--- src/rtl/mem_arbiter_pkg.sv ---
// ---------------------------------------------------------------------------
// mem_arbiter_pkg
// Shared constants for the byte-serial memory arbiter: default bus widths,
// access-width encodings, FSM state encoding, requester identifiers and the
// small byte-manipulation helpers used by the arbiter datapath.
// ---------------------------------------------------------------------------
package mem_arbiter_pkg;

    // Default address width and maximum transfer width in bits.
    localparam int ADDR_W_DEFAULT = 32;
    localparam int DATA_W_DEFAULT = 32;

    // Access-width encodings shared by loads and stores (value = byte count).
    localparam logic [2:0] WIDTH_BYTE = 3'b001;
    localparam logic [2:0] WIDTH_HALF = 3'b010;
    localparam logic [2:0] WIDTH_WORD = 3'b100;

    // Arbiter FSM states.
    typedef enum logic [1:0] {
        ST_IDLE  = 2'b00,
        ST_READ  = 2'b01,
        ST_WRITE = 2'b10
    } arb_state_t;

    // Which requester owns the current transaction.
    typedef enum logic [1:0] {
        REQ_NONE  = 2'b00,
        REQ_STORE = 2'b01,
        REQ_LOAD  = 2'b10,
        REQ_FETCH = 2'b11
    } req_kind_t;

    // Number of bytes for a width encoding; anything unrecognised is a word.
    function automatic logic [2:0] width_bytes(input logic [2:0] width);
        logic [2:0] n;
        case (width)
            WIDTH_BYTE: n = 3'd1;
            WIDTH_HALF: n = 3'd2;
            WIDTH_WORD: n = 3'd4;
            default:    n = 3'd4;
        endcase
        return n;
    endfunction

    // Extract little-endian byte idx of a 32-bit word.
    function automatic logic [7:0] pick_byte(input logic [31:0] data,
                                             input logic [1:0]  idx);
        logic [7:0] b;
        case (idx)
            2'd0:    b = data[7:0];
            2'd1:    b = data[15:8];
            2'd2:    b = data[23:16];
            2'd3:    b = data[31:24];
            default: b = 8'h00;
        endcase
        return b;
    endfunction

    // Replace little-endian byte idx of a 32-bit word.
    function automatic logic [31:0] put_byte(input logic [31:0] data,
                                             input logic [1:0]  idx,
                                             input logic [7:0]  b);
        logic [31:0] r;
        r = data;
        case (idx)
            2'd0:    r[7:0]   = b;
            2'd1:    r[15:8]  = b;
            2'd2:    r[23:16] = b;
            2'd3:    r[31:24] = b;
            default: r = data;
        endcase
        return r;
    endfunction

endpackage

--- src/rtl/mem_arbiter.sv ---
// ---------------------------------------------------------------------------
// mem_arbiter
// Arbitrates instruction fetch, data load and committed store requests onto
// a single byte-wide synchronous RAM port. One byte moves per cycle; reads
// see the RAM byte two edges after the address is issued.
//
// Ports
//   clk_in, rst_in (async, active-low), rdy_in (global enable)
//   flush_in                       : misprediction flush
//   if_en_in/if_addr_in            : fetch request (always one word)
//   if_done_out/if_data_out        : fetch complete pulse / fetched word
//   lb_en_in/lb_addr_in/lb_width_in: load request (1, 2 or 4 bytes)
//   lb_done_out/lb_data_out        : load complete pulse / zero-extended data
//   st_en_in/st_addr_in/st_width_in/st_data_in : store request
//   st_done_out                    : store complete pulse
//   mem_din_in                     : RAM read byte
//   mem_dout_out/mem_a_out/mem_wr_out : RAM write byte, address, write strobe
// All outputs come straight from flops.
// ---------------------------------------------------------------------------
module mem_arbiter
    import mem_arbiter_pkg::*;
#(
    parameter int ADDR_W = ADDR_W_DEFAULT,
    parameter int DATA_W = DATA_W_DEFAULT
) (
    input  logic              clk_in,
    input  logic              rst_in,
    input  logic              rdy_in,
    input  logic              flush_in,

    input  logic              if_en_in,
    input  logic [ADDR_W-1:0] if_addr_in,
    output logic              if_done_out,
    output logic [DATA_W-1:0] if_data_out,

    input  logic              lb_en_in,
    input  logic [ADDR_W-1:0] lb_addr_in,
    input  logic [2:0]        lb_width_in,
    output logic              lb_done_out,
    output logic [DATA_W-1:0] lb_data_out,

    input  logic              st_en_in,
    input  logic [ADDR_W-1:0] st_addr_in,
    input  logic [2:0]        st_width_in,
    input  logic [DATA_W-1:0] st_data_in,
    output logic              st_done_out,

    input  logic [7:0]        mem_din_in,
    output logic [7:0]        mem_dout_out,
    output logic [ADDR_W-1:0] mem_a_out,
    output logic              mem_wr_out
);

    arb_state_t        state_r;
    req_kind_t         kind_r;
    logic [2:0]        cnt_r;      // edges elapsed since the grant edge
    logic [2:0]        nbytes_r;   // bytes in the current transaction
    logic [ADDR_W-1:0] addr_r;
    logic [DATA_W-1:0] wdata_r;
    logic [DATA_W-1:0] rbuf_r;     // read bytes captured so far

    req_kind_t         grant_s;
    logic [1:0]        cap_idx_s;
    logic [DATA_W-1:0] rd_final_s;

    // Fixed-priority grant decode. A requester whose done pulse is still
    // showing is skipped so a lingering enable cannot start a duplicate.
    // During a flush only the committed store may proceed.
    always_comb begin
        grant_s = REQ_NONE;
        if (st_en_in && !st_done_out) begin
            grant_s = REQ_STORE;
        end else if (!flush_in && lb_en_in && !lb_done_out) begin
            grant_s = REQ_LOAD;
        end else if (!flush_in && if_en_in && !if_done_out) begin
            grant_s = REQ_FETCH;
        end else begin
            grant_s = REQ_NONE;
        end
    end

    // Read assembly: the byte arriving now belongs to index cnt-2 (mod 4),
    // so the final edge can present the word including the last byte.
    always_comb begin
        cap_idx_s  = cnt_r[1:0] - 2'd2;
        rd_final_s = rbuf_r;
        if (cnt_r >= 3'd2) begin
            rd_final_s = put_byte(rbuf_r, cap_idx_s, mem_din_in);
        end else begin
            rd_final_s = rbuf_r;
        end
    end

    // Arbiter FSM with registered RAM port and completion outputs.
    always_ff @(posedge clk_in or negedge rst_in) begin
        if (!rst_in) begin
            state_r      <= ST_IDLE;
            kind_r       <= REQ_NONE;
            cnt_r        <= 3'd0;
            nbytes_r     <= 3'd0;
            addr_r       <= {ADDR_W{1'b0}};
            wdata_r      <= {DATA_W{1'b0}};
            rbuf_r       <= {DATA_W{1'b0}};
            mem_wr_out   <= 1'b0;
            mem_a_out    <= {ADDR_W{1'b0}};
            mem_dout_out <= 8'h00;
            if_done_out  <= 1'b0;
            lb_done_out  <= 1'b0;
            st_done_out  <= 1'b0;
            if_data_out  <= {DATA_W{1'b0}};
            lb_data_out  <= {DATA_W{1'b0}};
        end else if (rdy_in) begin
            // Done outputs are single-cycle pulses.
            if_done_out <= 1'b0;
            lb_done_out <= 1'b0;
            st_done_out <= 1'b0;
            case (state_r)
                ST_IDLE: begin
                    mem_wr_out <= 1'b0;
                    cnt_r      <= 3'd0;
                    case (grant_s)
                        REQ_STORE: begin
                            state_r      <= ST_WRITE;
                            kind_r       <= REQ_STORE;
                            addr_r       <= st_addr_in;
                            wdata_r      <= st_data_in;
                            nbytes_r     <= width_bytes(st_width_in);
                            cnt_r        <= 3'd1;
                            // Byte 0 goes out on the grant edge itself.
                            mem_a_out    <= st_addr_in;
                            mem_dout_out <= pick_byte(st_data_in, 2'd0);
                            mem_wr_out   <= 1'b1;
                        end
                        REQ_LOAD: begin
                            state_r   <= ST_READ;
                            kind_r    <= REQ_LOAD;
                            addr_r    <= lb_addr_in;
                            nbytes_r  <= width_bytes(lb_width_in);
                            cnt_r     <= 3'd1;
                            rbuf_r    <= {DATA_W{1'b0}};
                            mem_a_out <= lb_addr_in;
                        end
                        REQ_FETCH: begin
                            state_r   <= ST_READ;
                            kind_r    <= REQ_FETCH;
                            addr_r    <= if_addr_in;
                            nbytes_r  <= 3'd4;
                            cnt_r     <= 3'd1;
                            rbuf_r    <= {DATA_W{1'b0}};
                            mem_a_out <= if_addr_in;
                        end
                        default: begin
                            kind_r <= REQ_NONE;
                        end
                    endcase
                end

                ST_WRITE: begin
                    // A flush cannot touch a committed store.
                    if (cnt_r == nbytes_r) begin
                        mem_wr_out  <= 1'b0;
                        st_done_out <= 1'b1;
                        state_r     <= ST_IDLE;
                        kind_r      <= REQ_NONE;
                        cnt_r       <= 3'd0;
                    end else begin
                        mem_a_out    <= addr_r + ADDR_W'(cnt_r);
                        mem_dout_out <= pick_byte(wdata_r, cnt_r[1:0]);
                        mem_wr_out   <= 1'b1;
                        cnt_r        <= cnt_r + 3'd1;
                    end
                end

                ST_READ: begin
                    mem_wr_out <= 1'b0;
                    if (flush_in) begin
                        // Abandon the read; partial bytes are thrown away.
                        state_r <= ST_IDLE;
                        kind_r  <= REQ_NONE;
                        cnt_r   <= 3'd0;
                        rbuf_r  <= {DATA_W{1'b0}};
                    end else begin
                        if (cnt_r < nbytes_r) begin
                            mem_a_out <= addr_r + ADDR_W'(cnt_r);
                        end
                        if (cnt_r >= 3'd2) begin
                            rbuf_r <= rd_final_s;
                        end
                        if (cnt_r == nbytes_r + 3'd1) begin
                            case (kind_r)
                                REQ_LOAD: begin
                                    lb_done_out <= 1'b1;
                                    lb_data_out <= rd_final_s;
                                end
                                REQ_FETCH: begin
                                    if_done_out <= 1'b1;
                                    if_data_out <= rd_final_s;
                                end
                                default: begin
                                    lb_done_out <= 1'b0;
                                end
                            endcase
                            state_r <= ST_IDLE;
                            kind_r  <= REQ_NONE;
                            cnt_r   <= 3'd0;
                        end else begin
                            cnt_r <= cnt_r + 3'd1;
                        end
                    end
                end

                default: begin
                    state_r    <= ST_IDLE;
                    kind_r     <= REQ_NONE;
                    cnt_r      <= 3'd0;
                    mem_wr_out <= 1'b0;
                end
            endcase
        end
    end

endmodule

--- config.mk ---
export PLATFORM = ihp-sg13g2
export DESIGN_NAME = mem_arbiter
export DESIGN_NICKNAME = d
export VERILOG_FILES = /design/src/rtl/mem_arbiter_pkg.sv /design/src/rtl/mem_arbiter.sv
export SDC_FILE = /design/constraint.sdc
export NUM_CORES = 1
export LEC_CHECK = 0
export BUFFER_PORTS_ARGS = -buffer_cell sg13g2_buf_2
export CAP_MARGIN = 30
export CORE_ASPECT_RATIO = 0.8
export CORE_MARGIN = 22
export CORE_UTILIZATION = 55
export CTS_CLUSTER_SIZE = 8
export DETAILED_ROUTE_END_ITERATION = 8
export GPL_TIMING_DRIVEN = 0
export MAX_ROUTING_LAYER = Metal4
export PLACE_DENSITY_LB_ADDON = 0.1
export SETUP_SLACK_MARGIN = 0.3
export SKIP_CTS_REPAIR_TIMING = 1
export SLEW_MARGIN = 40
export SYNTH_ARGS = -nofsm -noshare
export SYNTH_HDL_FRONTEND = slang
export SYNTH_SLANG_ARGS = --single-unit
--- constraint.sdc ---
create_clock -name clk_in -period 1.6 [get_ports clk_in]
set_input_delay 0.16 -clock clk_in [delete_from_list [all_inputs] [get_ports clk_in]]
set_output_delay 0.16 -clock clk_in [all_outputs]
set_load 0.01 [all_outputs]
==> metrics, run 1 <==
power share of the combinational group=a little under 30%; Final Wtd Congestion=0.707; Avg Synthesized Cell Area=19.7 um^2; clock-pin slew on the worst setup and hold paths=0.03 ns; Fill cells=about 1,400; Vias/cell=~6.3; switching share of total power=23.5%; fin crit share=between 90% and 100%; drt first-iter violations=between 500 and 600; Die Y=215 um; Tapcells=0; Sink Count=214; WS Path Type=reg2reg; Int Power=15.3 mW; reg2reg setup slack=0.05 ns; largest net degree at the start of global routing=9; switching power=around 4.7 mW; share of cells above drive strength 1=33.0%; post-synth net total=1,166; max_cap viols=0; DRC errors left=0; CTS tree=done; worst min-delay path startpoint=rdy_in; reg2reg path depth=12; FP Rows=45; final hold vios=0; data required time of the worst path=1.77 ns; PortBufs=around 250; Metal2 wire length=25.4 mm; static leakage=between 800 and 900 nW; P per Cell Area=725 mW/mm^2; Final Core Density=76.3%; Non-Filler Instances=1,484; Slew headroom=a little under 90%; die area=0.0553 mm^2; Via Count=just over 9,000; CTS Buffer Depth=3; # diodes=0; global router's overall resource usage=15.7%; status=finished clean; Setup Slack @ Placement=-0.676 ns; Detailed Route WL=51.7 mm; Synth Register Bits=214; max-slew violations=0; Slew @ Worst Pin=0.315 ns; H-tree depth=2; Num CTS Buffers=32; Initial Utilization=roughly 55%; Worst EP arrival=roughly 1.7 ns; leading cell type in the layout, fill and taps excluded=buf_2; global-route wire length before repair=around 71 mm; WL Metal4=1.85 mm; hold path depth=2; Final Setup Violations=0; peak supply drop=12,100 uV; crit path time final=1.55 ns; initial antenna violation count=0; sequential power share=48.9%; final setup margin=between 0.04 and 0.05 ns; CP Max Fanout=7; yosys warns=1; total grt overflow=0; final-stage net count=1,633; Worst Setup End Kind=flip-flop; drt first pass iters=5; Seq/Total Area, Yosys=between 50% and 60%; Post-Route Skew=0.00801 ns; Synth Flop Type=dfrbpq_1; hold crit path type=in2reg; Inst Count DP=around 1,400; IO Pins=257; clock latency on the worst-skew pair=0.30 ns; vias in the first global route=9,294; routed len/inst=34.9 um; Startpoint Class=flip-flop; Max Fclk=0.645 GHz; Worst Hold Path EP=mem_wr_out; hpwl dp=38.9 mm; synthesized instance count=1,017; Metal3 routed WL=roughly 24 mm; Min Hold Slack=0.0420 ns; r2r startpoint=cnt_r[1]; FF-to-FF End=mem_a_out[26]; core area=around 0.036 mm^2; pins over their fanout limit=0; P&R area growth vs syn=37.9%; Yosys cell types=33; most frequent cells in the layout=buf_2 (275), dfrbpq_1 (208), mux2_1 (160); Die X=around 260 um; RSZ-0062 raised after global routing=yes; clock share of power=21.3%; Mapped Area=0.0201 mm^2; Routed Antenna Nets=0; Root Buffer=buf_8
[worst max-delay path by stage]
stage,startpoint,slack (ns),end,depth (start not counted)
after CTS,state_r[1],-0.69,mem_a_out[13],12
after detailed placement,state_r[1],-0.68,mem_a_out[13],12
after global routing,cnt_r[1],-0.05,mem_a_out[26],12
after floorplan,cnt_r[1],0.30,mem_a_out[31],9
final,cnt_r[1],0.05,mem_a_out[26],12
after global placement,rst_in,-1.39,if_data_out[26],1
[cells in the mapped netlist (2+ instances only)]
cell type | number | share of area, %
mux4_1 | 8 | 1.5
buf_4 | 12 | 0.87
o21ai_1 | 100 | 4.5
and2_1 | 19 | 0.86
nand4_1 | 9 | 0.49
buf_1 | 30 | 1.1
dfrbpq_1 | 214 | 52
buf_16 | 7 | 1.6
nor3_1 | 7 | 0.32
a221oi_1 | 7 | 0.51
nor2_1 | 22 | 0.80
nand3_1 | 12 | 0.54
nor2b_2 | 2 | 0.13
a22oi_1 | 66 | 3.6
inv_1 | 71 | 1.9
nor2_2 | 6 | 0.33
nor4_1 | 5 | 0.27
nand2_1 | 71 | 2.6
xnor2_1 | 19 | 1.4
xor2_1 | 19 | 1.4
a21oi_1 | 29 | 1.3
and4_1 | 6 | 0.43
nor2b_1 | 18 | 0.81
or2_1 | 5 | 0.23
buf_2 | 23 | 1.0
mux2_1 | 160 | 14
a21o_1 | 23 | 1.5
nand3b_1 | 3 | 0.19
buf_8 | 14 | 1.6
nand2b_1 | 27 | 1.2
[layout make-up]
cell class | instances | area, um^2 | area share, %
Multi-Input combinational cell | 646 | 8120 | 29.4
Clock inverter | 1 | 7.26 | 0.0263
Buffer | 86 | 1780 | 6.45
Timing Repair Buffer | 433 | 5470 | 19.8
Clock buffer | 33 | 1390 | 5.02
Inverter | 71 | 386 | 1.40
Sequential cell | 214 | 10500 | 38.0
[logic make-up after synthesis]
kind of cell    Yosys count  synth area share (%)
mux                     168                  16.0
flops                   214                  52.3
buf+inv                 157                  8.15
simple gates            214                  9.36
xor+xnor                 38                  2.75
compound gates          226                  11.4
[flip-flops by register name, indices dropped and copies added (netlist names), 3 cells and up]
register / count
cnt_r: 3
rbuf_r: 32
wdata_r: 32
mem_dout_out: 8
mem_a_out: 32
lb_data_out: 32
addr_r: 32
if_data_out: 32
nbytes_r: 3
[power groups by stage]
stage | Combinational (mW) | Sequential, mW | Clock [mW]
after CTS | 4.53 | 9.75 | 4.29
after global routing | 6.35 | 9.89 | 4.49
final | 5.98 | 9.80 | 4.27
after floorplan | 2.90 | 9.75 | 0
after global placement | 4.27 | 9.83 | 0
after detailed placement | 4.52 | 9.80 | 0
[per-stage QoR]
step | power, mW | instance area [um^2] | setup TNS [ns]
2_1_floorplan | 12.7 | 20100 | 0
3_3_place_gp | 14.1 | 22300 | -284.48
3_5_place_dp | 14.3 | 23000 | -37.49
4_1_cts | 18.6 | 24400 | -37.99
5_1_grt | 20.7 | 27600 | -0.0949
6_report | 20.1 | 27600 | 0
[metal layers]
layer	vias to the layer above	share of wire [%]	GRT usage, %
Metal5	-	0	-
Metal4	0	3.6	0.136
Metal3	264	47	19.9
Metal2	4427	49	25.9
Metal1	4643	-	-
[worst max-delay path, cell delays in order, from the launching register on]
cell      delay, ns
dfrbpq_2       0.21
buf_16         0.09
buf_16         0.06
a22oi_1        0.09
o21ai_1        0.12
buf_4          0.14
buf_8          0.08
buf_1          0.07
and4_1         0.16
buf_8          0.10
nand3_1        0.09
xor2_1         0.12
o21ai_1        0.09
Power figures use the tool's default switching activity.
==> run 2: changes to the inputs <==
--- a/config.mk
+++ b/config.mk
@@ -9,7 +9,7 @@
 export CAP_MARGIN = 30
 export CORE_ASPECT_RATIO = 0.8
 export CORE_MARGIN = 22
-export CORE_UTILIZATION = 55
+export CORE_UTILIZATION = 35
 export CTS_CLUSTER_SIZE = 8
 export DETAILED_ROUTE_END_ITERATION = 8
 export GPL_TIMING_DRIVEN = 0
==> constraint.sdc (replaced) <==
create_clock -name clk_in -period 1.4 [get_ports clk_in]
set_input_delay 0.14 -clock clk_in [delete_from_list [all_inputs] [get_ports clk_in]]
set_output_delay 0.14 -clock clk_in [all_outputs]
set_load 0.01 [all_outputs]
==> run 2 against run 1 <==
  * Cell area up 1.2%
  * Largest power group unchanged
  * Register-to-register slack worse by 0.21 ns
  * The run now ends with setup timing unresolved
  * Worst setup slack got worse by 0.21 ns
  * Clock skew rose by 0.0059 ns
==> metrics, run 2 (synthesis results as in run 1) <==
Startpoint Class=flip-flop; PortBufs=roughly 250; max_cap viols=0; setup_tns=-10.34 ns; global-route wire length before repair=77.5 mm; register area=0.0105 mm^2; clock latency on the worst-skew pair=0.31 ns; Detailed Route WL=55.3 mm; final-stage net count=1,643; core area=0.0566 mm^2; crit path time final=1.56 ns; static leakage=2040 nW; # diodes=0; RSZ-0062 raised after global routing=yes; Routed Antenna Nets=0; Final Setup Violations=137; Tapcells=0; Worst EP arrival=1.74 ns; Slew @ Worst Pin=0.377 ns; P per Cell Area=approximately 820 mW/mm^2; WS Path Type=reg2reg; Vias/cell=approximately 6; vias in the first global route=9,649; failing checks=setup timing; largest net degree at the start of global routing=9; Fill cells=3,199; Root Buffer=buf_8; share of cells above drive strength 1=32.8%; die area=0.0804 mm^2; Num CTS Buffers=32; hold path depth=2; Slew headroom=a little over four fifths; Metal2 wire length=roughly 27 mm; total grt overflow=0; Die X=slightly above 300 um; Initial Utilization=a little over a third; hold crit path type=in2reg; initial antenna violation count=0; Post-Route Skew=0.0139 ns; max-slew violations=0; Worst Setup End Kind=flip-flop; FF-to-FF End=mem_a_out[31]; Max Fclk=between 0.6 and 0.7 GHz; final setup margin=-0.163 ns; Finished Cell Area=0.0280 mm^2; Die Y=258 um; Metal3 routed WL=28.0 mm; final hold vios=0; r2r startpoint=cnt_r[2]; drt first-iter violations=approximately 310; area of the multi-input gates=about 0.0081 mm^2; clock-pin slew on the worst setup and hold paths=around 0.030 ns; P&R area growth vs syn=39.5%; data required time of the worst path=1.57 ns; drt first pass iters=4; CTS tree=done; Sink Count=214; Final Wtd Congestion=0.682; Worst Hold Path EP=wdata_r[21]; H-tree depth=2; reg2reg path depth=10; leading cell type in the layout, fill and taps excluded=buf_2; DRC errors left=0; area after detailed placement=0.0232 mm^2; routed len/inst=37.0 um; peak supply drop=22,500 uV; status=finished, violations left; global router's overall resource usage=between 10% and 20%; FP Rows=56; WL Metal4=708 um; IO Pins=257; fin crit share=112%; worst min-delay path startpoint=st_data_in[21]; reg2reg setup slack=-0.16 ns; most frequent cells in the layout=buf_2 (276), dfrbpq_1 (207), mux2_1 (159); CTS Buffer Depth=3; hpwl dp=43.4 mm; pins over their fanout limit=0; Via Count=8,954; CP Max Fanout=8
run 2: cell count changes in the layout (fill, tap and decap cells not counted), sizes merged:
cell / previous run / this run
buf: 552 / 547
dlygate4sd3: 0 / 15
run 2: worst max path at each step:
stage / start / endpoint / cells after the start
finish: cnt_r[2] / mem_a_out[31] / 10
floorplan: cnt_r[1] / lb_data_out[0] / 9
CTS: cnt_r[1] / mem_a_out[14] / 11
global placement: rst_in / mem_a_out[5] / 1
detailed placement: cnt_r[1] / mem_a_out[14] / 11
global route: cnt_r[2] / mem_a_out[31] / 10
run 2: critical path: stages (launching register included):
cell and delay (ns):
dfrbpq_2 0.21, buf_16 0.08, buf_4 0.11, o21ai_1 0.14, nor2_2 0.11, buf_8 0.10
and4_1 0.19, buf_8 0.09, nand4_1 0.14, xor2_1 0.15, o21ai_1 0.10
run 2: per-layer routing:
metal	vias up	share of wire [%]	global-route usage [%]
Metal2	4170	48	18.7
Metal3	105	51	16.2
Metal1	4679	-	-
Metal4	0	1.3	0
Metal5	-	0	-
run 2: cell type report:
cell class | count | area share, %
clock buffer | 33 | 4.96
buffer | 86 | 6.64
inverter | 71 | 1.38
sequential | 214 | 37.5
timing repair buffer | 443 | 20.5
multi-input combinational | 646 | 29.0
clock inverter | 1 | 0.0259
run 2: stage by stage:
step | utilization [%] | std cells | hold WS (ns) | worst slack [ns] | power [mW]
after floorplan | - | 1017 | 0.237 | 0.165 | 14.6
after global placement | 39.7 | 1264 | 0.272 | -1.84 | 16.4
after detailed placement | 40.9 | 1355 | 0.275 | -0.882 | 16.6
after CTS | 43.4 | 1389 | -0.0154 | -0.888 | 21.6
after global routing | 49.4 | 1494 | 0.000234 | -0.242 | 23.9
final | 49.4 | 1494 | 0.0347 | -0.163 | 23.0
run 2: power by group:
part	switching, mW	internal (mW)
clock	1.83	3.15
sequential	0.692	10.5
combinational	2.90	3.95
